## src/rtl/uart_pkg.sv

```systemverilog
// Shared UART definitions: receiver state encoding, data width and the parity
// function used by both the transmitter and the receiver.
package uart_pkg;

   localparam int unsigned UART_DATA_BITS = 8;
   localparam int unsigned UART_IDX_W     = $clog2(UART_DATA_BITS);

   typedef enum logic [2:0] {
      IDLE,
      START,
      DATA,
      PARITY,
      STOP,
      BREAK
   } uart_rx_state_t;

   // Parity bit the transmitter appends: XOR of data, inverted for odd parity.
   function automatic logic uart_parity(input logic [UART_DATA_BITS-1:0] data,
                                        input logic odd);
      return (^data) ^ odd;
   endfunction

endpackage

```

## src/rtl/uart_rx_deserializer_if.sv

```systemverilog
// Serial line in, received byte and status pulses out.
interface uart_rx_deserializer_if;
   import uart_pkg::*;

   logic                      rx_serial;
   logic [UART_DATA_BITS-1:0] data_out;
   logic                      data_valid;
   logic                      frame_error;
   logic                      parity_error;
   logic                      busy;

   modport slave (
      input  rx_serial,
      output data_out, data_valid, frame_error, parity_error, busy
   );

   modport master (
      output rx_serial,
      input  data_out, data_valid, frame_error, parity_error, busy
   );

endinterface

```

## src/rtl/uart_rx_sync.sv

```systemverilog
// Two-flop synchronizer for an asynchronous input; both flops reset to 1 so an
// idle-high line never looks like a start bit coming out of reset.
module uart_rx_sync (
   input  logic clk_sis,
   input  logic rst,
   input  logic async_i,
   output logic sync_o
);

   logic meta_q;
   logic sync_q;

   always_ff @(posedge clk_sis) begin
      if (rst) begin
         meta_q <= 1'b1;
         sync_q <= 1'b1;
      end else begin
         meta_q <= async_i;
         sync_q <= meta_q;
      end
   end

   assign sync_o = sync_q;

endmodule

```

## src/rtl/uart_rx_deserializer.sv

```systemverilog
// UART receiver: mid-bit sampling of start, 8 data bits LSB-first, optional
// parity and stop; one-cycle result pulses with a held data_out.
module uart_rx_deserializer
   import uart_pkg::*;
#(
   parameter int unsigned CLKS_PER_BIT = 16,
   parameter bit          PARITY_EN    = 1'b0,
   parameter bit          PARITY_ODD   = 1'b0
) (
   input logic                    clk_sis,
   input logic                    rst,
   uart_rx_deserializer_if.slave  bus
);

   localparam int unsigned CNT_W = $clog2(CLKS_PER_BIT);
   localparam logic [CNT_W-1:0]      HALF_M1  = CNT_W'(CLKS_PER_BIT / 2 - 1);
   localparam logic [CNT_W-1:0]      FULL_M1  = CNT_W'(CLKS_PER_BIT - 1);
   localparam logic [UART_IDX_W-1:0] LAST_IDX = UART_IDX_W'(UART_DATA_BITS - 1);

   logic rx_s;

   uart_rx_state_t            state_q, state_d;
   logic [CNT_W-1:0]          cnt_q, cnt_d;
   logic [UART_IDX_W-1:0]     idx_q, idx_d;
   logic [UART_DATA_BITS-1:0] shift_q, shift_d;
   logic                      par_err_q, par_err_d;
   logic [UART_DATA_BITS-1:0] data_out_q, data_out_d;
   logic                      dv_q, dv_d;
   logic                      fe_q, fe_d;
   logic                      pe_q, pe_d;
   logic                      busy_q, busy_d;

   uart_rx_sync u_sync (
      .clk_sis (clk_sis),
      .rst     (rst),
      .async_i (bus.rx_serial),
      .sync_o  (rx_s)
   );

   always_ff @(posedge clk_sis) begin
      if (rst) begin
         state_q    <= IDLE;
         cnt_q      <= '0;
         idx_q      <= '0;
         shift_q    <= '0;
         par_err_q  <= 1'b0;
         data_out_q <= '0;
         dv_q       <= 1'b0;
         fe_q       <= 1'b0;
         pe_q       <= 1'b0;
         busy_q     <= 1'b0;
      end else begin
         state_q    <= state_d;
         cnt_q      <= cnt_d;
         idx_q      <= idx_d;
         shift_q    <= shift_d;
         par_err_q  <= par_err_d;
         data_out_q <= data_out_d;
         dv_q       <= dv_d;
         fe_q       <= fe_d;
         pe_q       <= pe_d;
         busy_q     <= busy_d;
      end
   end

   // Baud counter runs in every sampling state and wraps to 0 at each sample point.
   always_comb begin
      state_d    = state_q;
      cnt_d      = cnt_q;
      idx_d      = idx_q;
      shift_d    = shift_q;
      par_err_d  = par_err_q;
      data_out_d = data_out_q;
      dv_d       = 1'b0;
      fe_d       = 1'b0;
      pe_d       = 1'b0;

      unique case (state_q)
         IDLE: begin
            if (!rx_s) begin
               state_d   = START;
               cnt_d     = '0;
               idx_d     = '0;
               par_err_d = 1'b0;
            end
         end
         START: begin
            if (cnt_q == HALF_M1) begin
               cnt_d   = '0;
               state_d = rx_s ? IDLE : DATA;
            end else begin
               cnt_d = cnt_q + CNT_W'(1);
            end
         end
         DATA: begin
            if (cnt_q == FULL_M1) begin
               cnt_d          = '0;
               shift_d[idx_q] = rx_s;
               if (idx_q == LAST_IDX) begin
                  state_d = PARITY_EN ? PARITY : STOP;
               end else begin
                  idx_d = idx_q + UART_IDX_W'(1);
               end
            end else begin
               cnt_d = cnt_q + CNT_W'(1);
            end
         end
         PARITY: begin
            if (cnt_q == FULL_M1) begin
               cnt_d     = '0;
               par_err_d = (rx_s != uart_parity(shift_q, PARITY_ODD));
               state_d   = STOP;
            end else begin
               cnt_d = cnt_q + CNT_W'(1);
            end
         end
         STOP: begin
            if (cnt_q == FULL_M1) begin
               cnt_d = '0;
               if (!rx_s) begin
                  fe_d    = 1'b1;
                  state_d = BREAK;
               end else if (par_err_q) begin
                  pe_d    = 1'b1;
                  state_d = IDLE;
               end else begin
                  dv_d       = 1'b1;
                  data_out_d = shift_q;
                  state_d    = IDLE;
               end
            end else begin
               cnt_d = cnt_q + CNT_W'(1);
            end
         end
         BREAK: begin
            // A line held low after a bad stop must go high before a new start counts.
            cnt_d = '0;
            if (rx_s) begin
               state_d = IDLE;
            end
         end
         default: begin
            state_d = IDLE;
            cnt_d   = '0;
         end
      endcase

      busy_d = (state_d != IDLE);
   end

   assign bus.data_out     = data_out_q;
   assign bus.data_valid   = dv_q;
   assign bus.frame_error  = fe_q;
   assign bus.parity_error = pe_q;
   assign bus.busy         = busy_q;

endmodule

```

## src/flat_wrapper.sv

```systemverilog
// flat-port wrapper written by rule: the top's interface ports become plain ports
module uart_rx_deserializer_flat import uart_pkg::*;
#(
   parameter int unsigned CLKS_PER_BIT = 16,
   parameter bit          PARITY_EN    = 1'b0,
   parameter bit          PARITY_ODD   = 1'b0
)
  (clk_sis, rst, bus_rx_serial, bus_data_out, bus_data_valid, bus_frame_error, bus_parity_error, bus_busy);
  uart_rx_deserializer_if bus_i ();
  input logic clk_sis;
  input logic rst;
  input wire logic [$bits(bus_i.rx_serial)-1:0] bus_rx_serial;
  output wire logic [$bits(bus_i.data_out)-1:0] bus_data_out;
  output wire logic [$bits(bus_i.data_valid)-1:0] bus_data_valid;
  output wire logic [$bits(bus_i.frame_error)-1:0] bus_frame_error;
  output wire logic [$bits(bus_i.parity_error)-1:0] bus_parity_error;
  output wire logic [$bits(bus_i.busy)-1:0] bus_busy;
  assign bus_i.rx_serial = bus_rx_serial;
  assign bus_data_out = bus_i.data_out;
  assign bus_data_valid = bus_i.data_valid;
  assign bus_frame_error = bus_i.frame_error;
  assign bus_parity_error = bus_i.parity_error;
  assign bus_busy = bus_i.busy;
  uart_rx_deserializer #(.CLKS_PER_BIT(CLKS_PER_BIT), .PARITY_EN(PARITY_EN), .PARITY_ODD(PARITY_ODD)) u_core (.clk_sis(clk_sis), .rst(rst), .bus(bus_i));
endmodule
```

## config.mk

```make
export PLATFORM = ihp-sg13g2
export DESIGN_NAME = uart_rx_deserializer_flat
export DESIGN_NICKNAME = d
export VERILOG_FILES = /design/src/rtl/uart_pkg.sv /design/src/rtl/uart_rx_deserializer_if.sv /design/src/rtl/uart_rx_sync.sv /design/src/rtl/uart_rx_deserializer.sv /design/src/flat_wrapper.sv
export SDC_FILE = /design/constraint.sdc
export NUM_CORES = 1
export LEC_CHECK = 0
export BUFFER_PORTS_ARGS = -buffer_cell sg13g2_buf_4
export CORE_MARGIN = 24
export CORE_UTILIZATION = 50
export CTS_CLUSTER_DIAMETER = 100
export DETAILED_ROUTE_END_ITERATION = 6
export HOLD_SLACK_MARGIN = 0.08
export PLACE_DENSITY = 0.82
export SETUP_SLACK_MARGIN = 0.3
export SLEW_MARGIN = 10
export SYNTH_ARGS = -nofsm -noshare
export SYNTH_HDL_FRONTEND = slang
export SYNTH_SLANG_ARGS = --single-unit
```

## constraint.sdc

```tcl
create_clock -name clk_sis -period 1.6 [get_ports clk_sis]
set_input_delay 0.32 -clock clk_sis [delete_from_list [all_inputs] [get_ports clk_sis]]
set_output_delay 0.32 -clock clk_sis [all_outputs]
set_load 0.005 [all_outputs]
```

## ihp-sg13g2_excerpts/config.mk

```make
# Excerpt of ihp-sg13g2/config.mk
# The design's config.mk overrides what is set with ?=.
export DONT_USE_CELLS += \
sg13g2_lgcp_1 \
sg13g2_sighold \
sg13g2_slgcp_1 \
sg13g2_dfrbp_2
export MIN_ROUTING_LAYER    ?= Metal2
export MAX_ROUTING_LAYER    ?= Metal5
```

## ihp-sg13g2_excerpts/tech.lef

```lef
# Excerpt of ihp-sg13g2/lef/sg13g2_tech.lef
LAYER Metal1
  TYPE ROUTING ;
  DIRECTION HORIZONTAL ;
  PITCH 0.42 ;
  WIDTH 0.16 ;
END Metal1
LAYER Metal2
  TYPE ROUTING ;
  DIRECTION VERTICAL ;
  PITCH 0.48 ;
  WIDTH 0.20 ;
END Metal2
LAYER Metal3
  TYPE ROUTING ;
  DIRECTION HORIZONTAL ;
  PITCH 0.42 ;
  WIDTH 0.20 ;
END Metal3
LAYER Metal4
  TYPE ROUTING ;
  DIRECTION VERTICAL ;
  PITCH 0.48 ;
  WIDTH 0.20 ;
END Metal4
LAYER Metal5
  TYPE ROUTING ;
  DIRECTION HORIZONTAL ;
  PITCH 0.42 ;
  WIDTH 0.20 ;
END Metal5
# Excerpt of ihp-sg13g2/lef/sg13g2_stdcell.lef
SITE CoreSite
  CLASS CORE ;
  SIZE 0.48 BY 3.78 ;
END CoreSite
```

## ihp-sg13g2_excerpts/setRC.tcl

```tcl
# Excerpt of ihp-sg13g2/setRC.tcl
# Resistance in kohm and capacitance in pF, per um of wire. Final timing uses extracted values instead.
set_layer_rc -layer Metal2 -resistance 2.53519E-03 -capacitance 1.69121E-04
set_layer_rc -layer Metal3 -resistance 1.54329E-03 -capacitance 1.82832E-04
set_layer_rc -layer Metal4 -resistance 6.31424E-04 -capacitance 1.66454E-04
set_layer_rc -layer Metal5 -resistance 6.84051E-04 -capacitance 8.57431E-05
set_wire_rc -signal -resistance 2.07259E-03 -capacitance 1.73072E-04
set_wire_rc -clock -resistance 2.48603E-03 -capacitance 1.44812E-04
```

## ihp-sg13g2_excerpts/cells.lib

```liberty
/* An excerpt, not the whole library; the values are those that the flow read. It holds, for a
   selection of cell families, the type with the most instances after synthesis of run 1. It also
   covers part of the worst setup path after synthesis of run 1. Delay tables are given for some
   arcs of that path, cut to the rows and columns near its slews and loads. Where several tables fit
   an arc's edges, the slowest sets its delay; tables that set no delay on this path are left out.
   Everything else is left out. */
/* ihp-sg13g2/lib/sg13g2_stdcell_typ_1p20V_25C.lib */
library (sg13g2_stdcell_typ_1p20V_25C) {
  delay_model : table_lookup;
  capacitive_load_unit (1,pf);
  leakage_power_unit : "1pW";
  time_unit : "1ns";
  voltage_unit : "1V";
  nom_temperature : 25;
  nom_voltage : 1.2;
  operating_conditions (sg13g2_stdcell_typ_1p20V_25C) {
    process : 1;
    temperature : 25;
    voltage : 1.2;
  }
  lu_table_template (TIMING_DELAY_7x7ds1) {
    variable_1 : input_net_transition;
    variable_2 : total_output_net_capacitance;
  }
  cell (sg13g2_a21oi_1) {
    area : 9.072;
    cell_leakage_power : 114.477;
    pin (Y) {
      direction : "output";
      function : "!((A1*A2)+B1)";
    }
    pin (A1) {
      direction : "input";
      capacitance : 0.00301392;
    }
    pin (A2) {
      direction : "input";
      capacitance : 0.00304949;
    }
    pin (B1) {
      direction : "input";
      capacitance : 0.00287829;
    }
  }
  cell (sg13g2_and2_1) {
    area : 9.072;
    pin (X) {
      direction : "output";
      function : "(A*B)";
      timing () {
        related_pin : "B";
        timing_sense : positive_unate;
        timing_type : combinational;
        cell_rise (TIMING_DELAY_7x7ds1) {
          index_1 ("0.0186, 0.0966");
          index_2 ("0.001, 0.0234, 0.039");
          values ( \
            "0.0708644, 0.139707, 0.183297", \
            "0.101782, 0.171414, 0.21506" \
          );
        }
      }
    }
    pin (A) {
      direction : "input";
      capacitance : 0.00254256;
    }
    pin (B) {
      direction : "input";
      capacitance : 0.00253612;
    }
  }
  cell (sg13g2_buf_1) {
    area : 7.2576;
    pin (X) {
      direction : "output";
      function : "A";
      timing () {
        related_pin : "A";
        timing_sense : positive_unate;
        timing_type : combinational;
        cell_fall (TIMING_DELAY_7x7ds1) {
          index_1 ("0.0186, 0.0966, 0.174");
          index_2 ("0.0234, 0.039, 0.0648");
          values ( \
            "0.107891, 0.142774, 0.200168", \
            "0.142136, 0.177085, 0.234525", \
            "0.163464, 0.198522, 0.256115" \
          );
        }
      }
    }
    pin (A) {
      direction : "input";
      capacitance : 0.00226339;
    }
  }
  cell (sg13g2_dfrbpq_1) {
    area : 48.9888;
    cell_leakage_power : 510.516;
    pin (Q) {
      direction : "output";
      function : "IQ";
      timing () {
        related_pin : "CLK";
        timing_sense : non_unate;
        timing_type : rising_edge;
        cell_rise (TIMING_DELAY_7x7ds1) {
          index_1 ("0.0186, 0.0966, 0.174");
          index_2 ("0.001, 0.0234");
          values ( \
            "0.156312, 0.221556", \
            "0.193883, 0.259702", \
            "0.219552, 0.28525" \
          );
        }
      }
    }
    pin (CLK) {
      direction : "input";
      capacitance : 0.00276968;
    }
    pin (D) {
      direction : "input";
      capacitance : 0.00141962;
    }
    pin (RESET_B) {
      direction : "input";
      capacitance : 0.00508666;
    }
    ff (IQ,IQN) {
      clear : "RESET_B'";
      clocked_on : "CLK";
      next_state : "D";
    }
  }
  cell (sg13g2_mux2_1) {
    area : 18.144;
    pin (X) {
      direction : "output";
      function : "(!S*A0)+(S*A1)";
      timing () {
        related_pin : "S";
        timing_sense : negative_unate;
        timing_type : combinational;
        when : "(A0 * !A1)";
        cell_rise (TIMING_DELAY_7x7ds1) {
          index_1 ("0.0186, 0.0966, 0.174");
          index_2 ("0.001, 0.0234");
          values ( \
            "0.115562, 0.184804", \
            "0.148863, 0.218209", \
            "0.169573, 0.238893" \
          );
        }
      }
    }
    pin (A0) {
      direction : "input";
      capacitance : 0.00278055;
    }
    pin (A1) {
      direction : "input";
      capacitance : 0.00288461;
    }
    pin (S) {
      direction : "input";
      capacitance : 0.00505031;
    }
  }
  cell (sg13g2_nand2_1) {
    area : 7.2576;
    cell_leakage_power : 81.2456;
    pin (Y) {
      direction : "output";
      function : "!(A*B)";
    }
    pin (A) {
      direction : "input";
      capacitance : 0.00288593;
    }
    pin (B) {
      direction : "input";
      capacitance : 0.00297812;
    }
  }
  cell (sg13g2_nand3_1) {
    area : 9.072;
    pin (Y) {
      direction : "output";
      function : "!(A*B*C)";
      timing () {
        related_pin : "B";
        timing_sense : negative_unate;
        timing_type : combinational;
        cell_fall (TIMING_DELAY_7x7ds1) {
          index_1 ("0.0186, 0.0966");
          index_2 ("0.001, 0.0234");
          values ( \
            "0.0533148, 0.188643", \
            "0.0793009, 0.223065" \
          );
        }
      }
    }
    pin (A) {
      direction : "input";
      capacitance : 0.00287977;
    }
    pin (B) {
      direction : "input";
      capacitance : 0.00300949;
    }
    pin (C) {
      direction : "input";
      capacitance : 0.00297917;
    }
  }
  cell (sg13g2_nand3b_1) {
    area : 12.7008;
    pin (Y) {
      direction : "output";
      function : "!(!A_N*B*C)";
      timing () {
        related_pin : "B";
        timing_sense : negative_unate;
        timing_type : combinational;
        cell_fall (TIMING_DELAY_7x7ds1) {
          index_1 ("0.174, 0.3294");
          index_2 ("0.001, 0.0234");
          values ( \
            "0.0980159, 0.25704", \
            "0.121287, 0.31072" \
          );
        }
      }
    }
    pin (A_N) {
      direction : "input";
      capacitance : 0.00222256;
    }
    pin (B) {
      direction : "input";
      capacitance : 0.00297309;
    }
    pin (C) {
      direction : "input";
      capacitance : 0.00298984;
    }
  }
  cell (sg13g2_nor2_1) {
    area : 7.2576;
    cell_leakage_power : 82.9235;
    pin (Y) {
      direction : "output";
      function : "!(A+B)";
    }
    pin (A) {
      direction : "input";
      capacitance : 0.00304068;
    }
    pin (B) {
      direction : "input";
      capacitance : 0.00291906;
    }
  }
  cell (sg13g2_nor4_2) {
    area : 21.7728;
    pin (Y) {
      direction : "output";
      function : "!(A+B+C+D)";
      timing () {
        related_pin : "C";
        timing_sense : negative_unate;
        timing_type : combinational;
        cell_rise (TIMING_DELAY_7x7ds1) {
          index_1 ("0.0186, 0.0966");
          index_2 ("0.001, 0.0468, 0.078");
          values ( \
            "0.0914896, 0.366506, 0.550948", \
            "0.115165, 0.392629, 0.577629" \
          );
        }
      }
    }
    pin (A) {
      direction : "input";
      capacitance : 0.00575888;
    }
    pin (B) {
      direction : "input";
      capacitance : 0.00571716;
    }
    pin (C) {
      direction : "input";
      capacitance : 0.00567206;
    }
    pin (D) {
      direction : "input";
      capacitance : 0.00553397;
    }
  }
  cell (sg13g2_xnor2_1) {
    area : 14.5152;
    cell_leakage_power : 194.767;
    pin (Y) {
      direction : "output";
      function : "!(A^B)";
    }
    pin (A) {
      direction : "input";
      capacitance : 0.00562179;
    }
    pin (B) {
      direction : "input";
      capacitance : 0.00508831;
    }
  }
}
```

## Yosys cells after proc, flatten, opt, wreduce, memory -nomap -nowiden

Cells that the tools add are included.

| operators by class | value |
|---|---|
| $add $sub $neg | 2 |
| magnitude comparators | 2 |
| equal/unequal tests | 13 |
| muxes and demuxes | 27 |
| bitwise logic cells | 4 |
| reduce and logical (&&, ||, !) cells | 13 |

Operator list:

| operator | count |
|---|---|
| 2-to-1 mux 3 bit | 11 |
| one-hot mux 3 bit (6 select lines) | 1 |
| 2-to-1 mux 4 bit | 3 |
| one-hot mux 4 bit (3 select lines) | 1 |
| == test 3 bit (second input constant) | 3 |
| bitwise mux 8 bit | 1 |
| AND reduction 4 bit | 2 |
| XOR reduction 8 bit | 1 |
| == test 3 x 2 -> 1 bit (second input constant) | 2 |
| 2-to-1 mux 1 bit | 6 |
| one-hot mux 3 bit (2 select lines) | 1 |
| OR reduction 3 bit | 2 |
| adder 4 x 1 -> 4 bit (second input constant) | 1 |
| == test 4 x 3 -> 1 bit (second input constant) | 1 |
| == test 4 bit (second input constant) | 1 |
| < comparator 3 x 4 -> 1 bit (second input constant) | 1 |
| inequality test 2 x 1 -> 1 bit (second input constant) | 2 |
| inequality test 2 bit (second input constant) | 2 |
| inverter 1 bit | 4 |
| nonzero test 2 bit | 2 |
| OR reduction 4 bit | 1 |
| adder 3 x 1 -> 3 bit (second input constant) | 1 |
| demux 1 bit (select 3 bit) | 1 |
| == test 3 x 1 -> 1 bit (second input constant) | 1 |
| 9 further kinds | 9 |

| storage, ports and cells | value |
|---|---|
| register bits after elaboration | 33 |
| input bits | 3 |
| output and inout bits | 12 |
| logic and storage cells | 73 |

## Depth between registers and ports, before layout

Gate-level depths: netlist of run 1.

| depth | value |
|---|---|
| word-level depth | 5 |
| depth in mapped cells | 7 |

## Hierarchy

A second synthesis of run 1 with hierarchy kept.

| second synthesis, totals | value |
|---|---|
| cell total of the unflattened synthesis | 187 |
| area total of the unflattened synthesis | 3,174.9 um2 |

By module, submodules not included:

| module | times used | cells an instance | area an instance (um2) | seq. area each (um2) |
|---|---|---|---|---|
| uart_rx_deserializer | 1 | 182 | 3,051.5 | 1,518.7 |
| uart_rx_sync | 1 | 5 | 123.4 | 98.0 |

## Worst setup path after synthesis of run 1

Ideal clock, no wire load.

| timing path | value |
|---|---|
| path kind | reg-to-reg |
| start | reg u_core.cnt_q[1] |
| end | reg u_core.shift_q[5] |
| arrival | 0.995 ns |
| data required time | 1.483 ns |
| slack | 0.489 ns |
| stages on the path, launching flop included | 7 |
| clock period less this slack | 1.111 ns |
| cell sequence | dfrbpq_1 > nand3_1 > buf_1 > nor4_2 > nand3b_1 > mux2_1 > and2_1 |

| between the ends | value |
|---|---|
| longest elaborated chain between the ends | 2 |

RTL lines:

| what | line | text |
|---|---|---|
| start, declared | uart_rx_deserializer.sv:23 | `logic [CNT_W-1:0] cnt_q, cnt_d;` |
| start signal, assigned | uart_rx_deserializer.sv:54 | `cnt_q <= cnt_d;` |
| == test 4 bit | uart_rx_deserializer.sv:96 | `if (cnt_q == FULL_M1) begin` |
| AND reduction 2 bit (no source line) | - |  |
| end signal, assigned | uart_rx_deserializer.sv:56 | `shift_q <= shift_d;` |
| end, declared | uart_rx_deserializer.sv:25 | `logic [UART_DATA_BITS-1:0] shift_q, shift_d;` |

No other way between the ends.
A chain may end at the register's enable or synchronous reset.

## Final worst setup path of run 1

| timing path | value |
|---|---|
| start | reg u_core.state_q[2] |
| end | reg u_core.shift_q[5] |

| between the ends | value |
|---|---|
| longest elaborated chain between the ends | 2 |

RTL lines:

| what | line | text |
|---|---|---|
| start, declared | uart_rx_deserializer.sv:22 | `uart_rx_state_t state_q, state_d;` |
| start signal, assigned | uart_rx_deserializer.sv:53 | `state_q <= state_d;` |
| == test 3 x 2 -> 1 bit | uart_rx_deserializer.sv:78 | `unique case (state_q)` |
| AND reduction 2 bit (no source line) | - |  |

No other way between the ends.

## Cells and area after synthesis of run 1, for the excerpt's cell types

Instances and area:

| cell type | count | total area (um2) |
|---|---|---|
| dfrbpq_1 | 33 | 1,616.6 |
| nand2_1 | 27 | 196.0 |
| a21oi_1 | 17 | 154.2 |
| nor2_1 | 13 | 94.3 |
| xnor2_1 | 10 | 145.2 |
| mux2_1 | 8 | 145.2 |
| and2_1 | 8 | 72.6 |
| buf_1 | 8 | 58.1 |
| nand3_1 | 6 | 54.4 |
| nand3b_1 | 5 | 63.5 |
| nor4_2 | 3 | 65.3 |
| types not in the excerpt (18) | 48 | 495.1 |
| all cells | 186 | 3,160.5 |

## Slew, load and delay along the worst setup path after synthesis of run 1

Ideal clock, no wire load.

| launch | value |
|---|---|
| path kind | reg-to-reg |
| launch clock arrival | 0.0000 ns |

Arc by arc:

| cell type | arc | edges | input transition (ns) | output load (pF) | arc delay (ns) |
|---|---|---|---|---|---|
| dfrbpq_1 | CLK->Q | rise->rise | 0.0000 | 0.0171 | 0.1940 |
| nand3_1 | B->Y | rise->fall | 0.0788 | 0.0022 | 0.0812 |
| buf_1 | A->X | fall->fall | 0.0558 | 0.0280 | 0.1345 |
| nor4_2 | C->Y | fall->rise | 0.0937 | 0.0184 | 0.2198 |
| nand3b_1 | B->Y | rise->fall | 0.2244 | 0.0050 | 0.1358 |
| mux2_1 | S->X | fall->rise | 0.0924 | 0.0026 | 0.1520 |
| and2_1 | B->X | rise->rise | 0.0319 | 0.0014 | 0.0774 |

| at the end point | value |
|---|---|
| arrival | 0.9947 ns |
| data required time | 1.4832 ns |
| slack | 0.4886 ns |

==> impl_metrics.json, run 1 <==
{
  "status": "finished, final reports clean",
  "drtIter0Drc": 95,
  "hp-class": "in -> reg",
  "finalClockSkew_ns": 0.006806,
  "maxSlewHeadroom": 0.8705,
  "crit_type": "reg -> reg",
  "cts-buffers-inserted": 9,
  "drc": 0,
  "yosysWarnings": 1,
  "swShare": 0.1499,
  "gp_congestion": 0.4986,
  "fp.dieH_um": 127.5,
  "cts.clk_slew.worst_paths_ns": 0.04,
  "crit_buf_inv": 0,
  "rsz0062_at_grt": "no",
  "synth_top_cell_by_area": "dfrbpq_1",
  "crit_chain": "nand3b_1 > nor4_2 > nand3b_1 > mux2_1 > and2_1",
  "crit_family": "simple AND/OR/NAND/NOR gates",
  "synth_top_area_frac": 0.5115,
  "via_per_inst": 5.472,
  "antenna_found_initial": 0,
  "fp-row-count": 20,
  "cts_tree": "built",
  "endpoint_kind": "register",
  "layout-drive-gt1-share": 0.1220,
  "post-place-cells": 235,
  "drtAntennaViolNets": 0,
  "fanout_violations": 0,
  "slowest_delay_ns": 0.28,
  "clk_latency_ns": 0.22,
  "place_hpwl_mm": 3.747,
  "fin_crit_ns": 1.221,
  "fin_crit_sh": 0.7628,
  "start_util": 0.5279,
  "power_switching_w": 0.0002380,
  "grt_pass1_wl_mm": 7.848,
  "p_int_w": 0.001350,
  "required_ns": 1.71,
  "taps": 0,
  "die_x_um": 127.5,
  "nFillCells": 318,
  "setup.worst_path.start_class": "register",
  "synthesis.area_um2": 3161,
  "hold_viol": 0,
  "antenna_cells": 0,
  "gr-usage-all-layers": 0.04459,
  "fmax_mhz": 819.3,
  "first_pass_iters": 4,
  "finalSetupTns_ns": 0,
  "p_leak_nw": 150.4,
  "pwr-share-comb": 0.028,
  "drv_cap": 0,
  "design.die.area_um2": 16260,
  "ys_seq_area_frac": 0.5115,
  "io_pins": 15,
  "setup_viol": 0,
  "cpMostUsedCell": "nand3b_1",
  "syn_inst": 186,
  "syn_avg_cell_area_um2": 16.99,
  "syn_to_final_growth_pct": 20.26,
  "cp_max_fo": 6,
  "vias": 1390,
  "clockPowerShare": 0.266,
  "grt_pass1_vias": 1324,
  "ctsRootBufferMaster": "buf_4",
  "cts_max_level": 3,
  "grt_max_degree": 9,
  "overflow": 0,
  "p_seq_frac": 0.706,
  "power_density_nw_per_um2": 417.8,
  "yosysUniqueCellTypes": 29,
  "ys_top_cells_by_area": "dfrbpq_1 (51%), nand2_1 (6.2%), a21oi_1 (4.9%)",
  "synthFlopType": "dfrbpq_1",
  "synth-seq-cells": 33,
  "portBuffers": 14,
  "wire_per_inst_um": 19.78,
  "core_area_um2": 5988,
  "irDropWorstVdd_v": 0.002321,
  "routed_wl_mm": 5.025,
  "cp_slowest_cell": "nor4_2",
  "clock_path_buffers": 2,
  "nets": 252,
  "cp.arrival_ns": 1.33,
  "numClockSinks": 33,
  "slew_viol_final": 0,
  "worstMarginPinSlew_ns": 0.3247,
  "fin_cells": 254
}
final cells by class:
| type | count | area (um2) | share of cell area |
|---|---|---|---|
| clock inverters | 7 | 38.10 | 0.01002 |
| repair buffers | 31 | 352.0 | 0.09260 |
| flip-flops and latches | 33 | 1617 | 0.4253 |
| inverters | 8 | 43.55 | 0.01146 |
| clock buffers | 9 | 130.6 | 0.03437 |
| multi-input cells | 133 | 1381 | 0.3632 |
| tie cells | 33 | 239.5 | 0.06301 |
cells in the mapped netlist (4+ instances only):
library cell  instances
nand3b_1              5
a22oi_1               5
mux2_1                8
nand3_1               6
xnor2_1              10
nor4_1                4
nor3_1                7
nor2_1               13
or2_1                 4
nand2_1              27
dfrbpq_1             33
inv_1                 8
a21oi_1              17
buf_1                 8
and2_1                8
o21ai_1               5
registers in the layout (all words and copies together), names as in the netlist:
signal and cells:
u_core.bus.busy 1, u_core.bus.data_out 8, u_core.bus.data_valid 1, u_core.bus.frame_error 1, u_core.bus.parity_error 1, u_core.cnt_q 4
u_core.idx_q 3, u_core.par_err_q 1, u_core.shift_q 8, u_core.state_q 3, u_core.u_sync.meta_q 1, u_core.u_sync.sync_o 1
cell families (layout without fill, tap and decap cells):
family,Yosys count,after routing,share of synthesized area
AND/OR/NAND/NOR,84,84,0.2451
XOR/XNOR,11,11,0.05052
other,1,33,0.002296
buffers and inverters,19,55,0.05167
AO/OA/AOI/OAI,30,30,0.09294
multiplexers,8,8,0.04593
flip-flops,33,33,0.5115
layer usage:
layer | vias to the layer above | global-route usage | wire (um)
Metal5 | - | 0 | 0
Metal4 | 0 | 0 | 191
Metal3 | 36 | 0.06449 | 2077
Metal2 | 593 | 0.1205 | 2756
Metal1 | 761 | - | -
path summary, 6_finish.rpt:
check                                  start                                 end  slack, ns  cells after the start
max             u_core.state_q[2]$_SDFF_PP0_      u_core.shift_q[5]$_SDFFE_PP0P_       0.38                      5
max reg2reg     u_core.state_q[2]$_SDFF_PP0_      u_core.shift_q[5]$_SDFFE_PP0P_       0.38                      5
min                                      rst  u_core.bus.parity_error$_SDFF_PP0_       0.27                      2
min reg2reg  u_core.u_sync.meta_q$_SDFF_PP1_     u_core.u_sync.sync_o$_SDFF_PP1_       0.29                      1
power groups by stage:
stage / Combinational [W] / Sequential [W] / Clock [W]
2_1_floorplan: 0.0000339 / 0.00113 / 0
3_3_place_gp: 0.0000416 / 0.00113 / 0
3_5_place_dp: 0.0000424 / 0.00113 / 0
4_1_cts: 0.0000428 / 0.00112 / 0.000434
5_1_grt: 0.0000497 / 0.00112 / 0.000474
6_report: 0.0000438 / 0.00112 / 0.000423
metrics by stage:
stage                     hold slack, ns  utilization  area [um2]  power, W  worst slack, ns
after floorplan                   0.2665            -        3393  0.001166           0.4886
after global placement            0.2762       0.5979        3580  0.001175           0.3661
after detailed placement          0.2745       0.5979        3580  0.001176           0.3080
after CTS                         0.2615       0.6273        3756  0.001597           0.3085
after global routing              0.2493       0.6348        3801  0.001644           0.2836
final                             0.2663       0.6348        3801  0.001588           0.3795
placed cells by master (no fill, tap or decap):
| cell type | instances |
|---|---|
| a21o_1 | 2 |
| a21oi_1 | 17 |
| a221oi_1 | 1 |
| a22oi_1 | 5 |
| and2_1 | 8 |
| and3_1 | 1 |
| and4_1 | 1 |
| buf_1 | 14 |
| buf_2 | 1 |
| buf_4 | 24 |
| buf_8 | 1 |
| dfrbpq_1 | 33 |
| inv_1 | 15 |
| mux2_1 | 8 |
| nand2_1 | 27 |
| nand2b_1 | 1 |
| nand3_1 | 6 |
| nand3b_1 | 5 |
| nand4_1 | 2 |
| nor2_1 | 13 |
| nor3_1 | 6 |
| nor3_2 | 1 |
| nor4_1 | 4 |
| nor4_2 | 3 |
| o21ai_1 | 5 |
| or2_1 | 4 |
| or3_1 | 1 |
| or3_2 | 1 |
| tiehi | 33 |
| xnor2_1 | 10 |
| xor2_1 | 1 |
what timing repair did:
item / 4_1_cts / 5_1_grt
hold buffers: 0 / 0
gates resized for setup: 1 / 0
setup buffers: 0 / 3
pin swaps: 0 / 3
setup endpoints to repair: 1 / 17
Note: power is estimated with default switching activity, not from simulation.
==> run 2: changes to the inputs <==
--- a/config.mk
+++ b/config.mk
@@ -11,7 +11,7 @@
 export CTS_CLUSTER_DIAMETER = 100
 export DETAILED_ROUTE_END_ITERATION = 6
 export HOLD_SLACK_MARGIN = 0.08
-export PLACE_DENSITY = 0.82
+export PLACE_DENSITY = 0.85
 export SETUP_SLACK_MARGIN = 0.3
 export SLEW_MARGIN = 10
 export SYNTH_ARGS = -nofsm -noshare
==> constraint.sdc (replaced) <==
create_clock -name clk_sis -period 1.1 [get_ports clk_sis]
set_input_delay 0.22 -clock clk_sis [delete_from_list [all_inputs] [get_ports clk_sis]]
set_output_delay 0.22 -clock clk_sis [all_outputs]
set_load 0.005 [all_outputs]
==> run 2 against run 1 <==
The run now ends with negative setup slack unresolved. Combinational power is 99% higher. Worst setup slack worse by 0.42 ns. Global-route usage grew 0.78 points. Die area stayed put. Final cell count grew 11%. Critical path depth is 3 higher. First-iteration DRC count up 99%. Largest power group unchanged. Highest routed layer unchanged.
==> impl_metrics.json, run 2 (same netlist as run 1, synthesis figures left out) <==
{
  "gp_congestion": 0.4981,
  "final_cell_mix": "tiehi (33), buf_4 (25), buf_1 (24), dfrbpq_1 (24), nand2_1 (17)",
  "cts-buffers-inserted": 9,
  "grt_pass1_vias": 1531,
  "fin_crit_ns": 1.140,
  "holdWs_ns": 0.1578,
  "wl_metal3_mm": 2.566,
  "fp.dieH_um": 127.5,
  "final-seq-area_um2": 1633,
  "maxSlewHeadroom": 0.9171,
  "drtIter0Drc": 189,
  "first_pass_iters": 4,
  "finalSetupTns_ns": -0.3240,
  "cts_tree": "built",
  "taps": 0,
  "hold_viol": 0,
  "clk_latency_ns": 0.23,
  "final_area_um2": 4333,
  "finalClockSkew_ns": 0.008215,
  "metal2_length_mm": 3.850,
  "fin_ws_ns": -0.03966,
  "whs_path_depth": 2,
  "routed_wl_mm": 6.827,
  "cts.clk_slew.worst_paths_ns": 0.04,
  "fanout_violations": 0,
  "nets": 280,
  "power_density_nw_per_um2": 545.5,
  "required_ns": 1.20,
  "place_hpwl_mm": 4.022,
  "p_leak_nw": 134.7,
  "grt_max_degree": 9,
  "cts_max_level": 3,
  "ff2ff_path_depth": 8,
  "antenna_cells": 0,
  "multi_input_area_um2": 1582,
  "wire_per_inst_um": 24.21,
  "fmax_mhz": 877.5,
  "dpl_cell_area_um2": 3769,
  "slew_viol_final": 0,
  "setup_viol": 12,
  "gr-usage-all-layers": 0.05238,
  "clock_path_buffers": 2,
  "grt_pass1_wl_mm": 9.302,
  "antenna_found_initial": 0,
  "fin_crit_sh": 1.036,
  "numClockSinks": 33,
  "syn_to_final_growth_pct": 37.08,
  "endpoint_kind": "register",
  "io_pins": 15,
  "vias": 1648,
  "hp-class": "in -> reg",
  "status": "finished, violations left",
  "wl_metal4_um": 409,
  "rsz0062_at_grt": "yes",
  "portBuffers": 14,
  "irDropWorstVdd_v": 0.005137,
  "violations": "negative setup slack",
  "die_x_um": 127.5,
  "worstMarginPinSlew_ns": 0.2078,
  "start_util": 0.5279,
  "drtAntennaViolNets": 0,
  "ctsRootBufferMaster": "buf_4",
  "layout-drive-gt1-share": 0.3369,
  "design.die.area_um2": 16260,
  "drv_cap": 0,
  "fp-row-count": 20,
  "crit_type": "reg -> reg",
  "core_area_um2": 5988,
  "cp.arrival_ns": 1.24,
  "nFillCells": 248,
  "via_per_inst": 5.844,
  "cp_max_fo": 8,
  "drc": 0,
  "final_common_cell": "tiehi",
  "overflow": 0,
  "setup.worst_path.start_class": "register"
}
run 2: critical path, stage by stage (launching register included):
cell	delay, ns
dfrbpq_2	0.19
nand3_1	0.17
buf_4	0.14
nor2_2	0.06
nand4_1	0.14
buf_2	0.12
buf_8	0.09
nand2_2	0.04
a21oi_2	0.06
run 2: metrics by stage:
stage	power [W]	util	instances	setup WS (ns)
detailed placement	0.001720	0.6294	254	-0.03758
CTS	0.002335	0.6900	278	-0.003733
global placement	0.001718	0.6294	254	-0.007189
floorplan	0.001696	-	218	0.01338
finish	0.002364	0.7236	282	-0.03966
global route	0.002431	0.7236	282	-0.1101
run 2: what timing repair did:
action / 4_1_cts / 5_1_grt
endpoints found under the hold margin: 0 / 0
pin swaps: 19 / 23
hold buffers: 0 / 0
cloned: 0 / 0
setup buffers: 8 / 4
setup endpoints to repair: 31 / 33
gates resized for setup: 26 / 37
run 2: metal layers:
| layer | vias to the layer above | GRT usage | part of all wire |
|---|---|---|---|
| Metal5 | - | 0 | 0 |
| Metal1 | 816 | - | - |
| Metal4 | 0 | 0.0005819 | 0.060 |
| Metal2 | 765 | 0.1379 | 0.56 |
| Metal3 | 67 | 0.07805 | 0.38 |
run 2: worst paths after layout:
kind,start,endpoint,slack [ns]
min reg2reg,u_core.u_sync.meta_q$_SDFF_PP1_,u_core.u_sync.sync_o$_SDFF_PP1_,0.30
min,rst,u_core.state_q[1]$_SDFF_PP0_,0.16
max,u_core.cnt_q[2]$_SDFFE_PP0P_,u_core.bus.data_out[4]$_SDFFE_PP0P_,-0.04
max reg2reg,u_core.cnt_q[2]$_SDFFE_PP0P_,u_core.bus.data_out[4]$_SDFFE_PP0P_,-0.04
run 2: layout make-up:
type                    instances  share of cell area
clock buffers                   9             0.03015
clock inverters                 7            0.008794
inverters                       8             0.01005
multi-input cells             133              0.3652
flip-flops and latches         33              0.3769
tie cells                      33             0.05528
repair buffers                 59              0.1537
run 2: where the power goes:
group          total (W)  internal [W]  switching (W)
sequential       0.00163       0.00163     0.00000620
combinational  0.0000871     0.0000299      0.0000571
clock           0.000644      0.000319       0.000325
==> run 3: changes to the inputs <==
--- a/config.mk
+++ b/config.mk
@@ -6,12 +6,15 @@
 export NUM_CORES = 1
 export LEC_CHECK = 0
 export BUFFER_PORTS_ARGS = -buffer_cell sg13g2_buf_4
+export CELL_PAD_IN_SITES_DETAIL_PLACEMENT = 1
+export CELL_PAD_IN_SITES_GLOBAL_PLACEMENT = 2
 export CORE_MARGIN = 24
-export CORE_UTILIZATION = 50
+export CORE_UTILIZATION = 36
 export CTS_CLUSTER_DIAMETER = 100
 export DETAILED_ROUTE_END_ITERATION = 6
 export HOLD_SLACK_MARGIN = 0.08
-export PLACE_DENSITY = 0.85
+export PLACE_DENSITY = 0.88
+export REMOVE_ABC_BUFFERS = 1
 export SETUP_SLACK_MARGIN = 0.3
 export SLEW_MARGIN = 10
 export SYNTH_ARGS = -nofsm -noshare
==> run 3 against run 2 <==
The run still ends with negative setup slack unresolved. Maximum frequency shrank 7.1%. Register-to-register slack lost 0.09 ns. Via count shrank 2.2%. Design area grew 2.5%. Power shrank 0.56%. Combinational power grew 3.8%. Hold slack gained 0.015 ns. Utilization shrank 20 points. Final cell count grew 4.6%. Sequential share of layout area shrank 1.2 points. Critical path type unchanged. Critical endpoint is now u_core.shift_q[5]$_SDFFE_PP0P_. Largest cell class unchanged.
==> impl_metrics.json, run 3 (same netlist as run 1, synthesis figures left out) <==
{
  "cp.arrival_ns": 1.34,
  "drv_cap": 0,
  "portBuffers": 14,
  "antenna_found_initial": 0,
  "cp_max_fo": 4,
  "cp_slowest_cell": "dfrbpq_1",
  "p_leak_nw": 247.5,
  "first_pass_iters": 4,
  "slowest_delay_ns": 0.19,
  "hold_viol": 0,
  "setup_viol": 22,
  "numClockSinks": 33,
  "nets": 293,
  "slew_viol_final": 0,
  "fin_crit_sh": 1.115,
  "gp_congestion": 0.4962,
  "design.die.area_um2": 20080,
  "rsz0062_at_grt": "yes",
  "cts_max_level": 3,
  "required_ns": 1.21,
  "fanout_violations": 0,
  "endpoint_kind": "register",
  "final_cell_mix": "tiehi (33), buf_1 (32), dfrbpq_1 (30)",
  "fin_ws_ns": -0.1269,
  "routed_wl_mm": 7.225,
  "finalPower_w": 0.002350,
  "die_x_um": 141.7,
  "via_per_inst": 5.461,
  "violations": "negative setup slack",
  "final_common_cell": "tiehi",
  "hp-class": "in -> reg",
  "grt_pass1_vias": 1701,
  "place_hpwl_mm": 4.570,
  "grt_max_degree": 9,
  "cpMostUsedCell": "buf_8",
  "layout-drive-gt1-share": 0.2746,
  "start_util": 0.3722,
  "cts-buffers-inserted": 9,
  "fin_crit_ns": 1.227,
  "nFillCells": 591,
  "syn_to_final_growth_pct": 40.53,
  "antenna_cells": 0,
  "finalClockSkew_ns": 0.01233,
  "fmax_mhz": 815.1,
  "multi_input_area_um2": 1526,
  "power_density_nw_per_um2": 529.2,
  "crit_type": "reg -> reg",
  "finalSetupTns_ns": -1.264,
  "wire_per_inst_um": 24.49,
  "ctsRootBufferMaster": "buf_4",
  "vias": 1611,
  "taps": 0,
  "setup.worst_path.start_class": "register",
  "drtAntennaViolNets": 0,
  "core_area_um2": 8491,
  "clk_latency_ns": 0.23,
  "cts.clk_slew.worst_paths_ns": 0.04,
  "fp-row-count": 24,
  "overflow": 0,
  "grt_pass1_wl_mm": 11.45,
  "crit_chain": "nand3_1 > buf_8 > buf_8 > nor4_2 > nand3b_1 > mux2_1 > and2_1",
  "maxSlewHeadroom": 0.9097,
  "drc": 0,
  "clock_path_buffers": 2,
  "final-seq-area_um2": 1622,
  "drtIter0Drc": 80,
  "worstMarginPinSlew_ns": 0.2263,
  "dp_slack_ns": -0.06915,
  "fp.dieH_um": 141.7,
  "cts_tree": "built",
  "gr-usage-all-layers": 0.05244,
  "io_pins": 15,
  "irDropWorstVdd_v": 0.005262,
  "status": "finished, violations left"
}
run 3: final cells by class:
type / count / area share
Clock buffer: 9 / 0.02941
Clock inverter: 7 / 0.008578
Inverter: 8 / 0.009804
Multi-Input combinational cell: 133 / 0.3435
Sequential cell: 33 / 0.3652
Tie cell: 33 / 0.05392
Timing Repair Buffer: 72 / 0.1895
run 3: path summary, 6_finish.rpt:
path                                   start                               to  slack [ns]  depth (start not counted)
max reg2reg     u_core.cnt_q[2]$_SDFFE_PP0P_   u_core.shift_q[5]$_SDFFE_PP0P_       -0.13                          7
max             u_core.cnt_q[2]$_SDFFE_PP0P_   u_core.shift_q[5]$_SDFFE_PP0P_       -0.13                          7
min                            bus_rx_serial  u_core.u_sync.meta_q$_SDFF_PP1_        0.17                          2
min reg2reg  u_core.u_sync.meta_q$_SDFF_PP1_  u_core.u_sync.sync_o$_SDFF_PP1_        0.29                          1
run 3: through the flow:
step | hold WS (ns) | area, um2 | util | cells
2_1_floorplan | 0.2664 | 3273 | - | 207
5_1_grt | 0.1527 | 4442 | 0.5231 | 295
6_report | 0.1733 | 4442 | 0.5231 | 295
4_1_cts | 0.1654 | 4335 | 0.5105 | 289
3_3_place_gp | 0.2699 | 3803 | 0.4479 | 257
3_5_place_dp | 0.2787 | 3803 | 0.4479 | 257
run 3: critical path, delay by kind of cell, from the launching register on:
| kind | cells | cell delay [ns] |
|---|---|---|
| flip-flops | 1 | 0.19 |
| buffers and inverters | 2 | 0.19 |
| multiplexers | 1 | 0.16 |
| AND/OR/NAND/NOR | 4 | 0.56 |
run 3: repair_timing:
action	4_1_cts	5_1_grt
hold buffers	0	0
setup buffers	16	6
pin swaps	25	16
resized for setup	48	10
setup endpoints to repair	31	31
run 3: routing by layer:
layer | vias up | wire length [um] | share of wire | global-route usage
Metal5 | - | 0 | 0 | 0
Metal2 | 749 | 4230 | 0.59 | 0.1435
Metal4 | 0 | 112 | 0.016 | 0
Metal1 | 844 | - | - | -
Metal3 | 18 | 2883 | 0.40 | 0.07440
run 3: power by group:
part,total [W],switching [W],internal [W]
clock,0.000629,0.000310,0.000319
sequential,0.00163,0.00000606,0.00163
combinational,0.0000904,0.0000573,0.0000331
total,0.00235,0.000373,0.00198
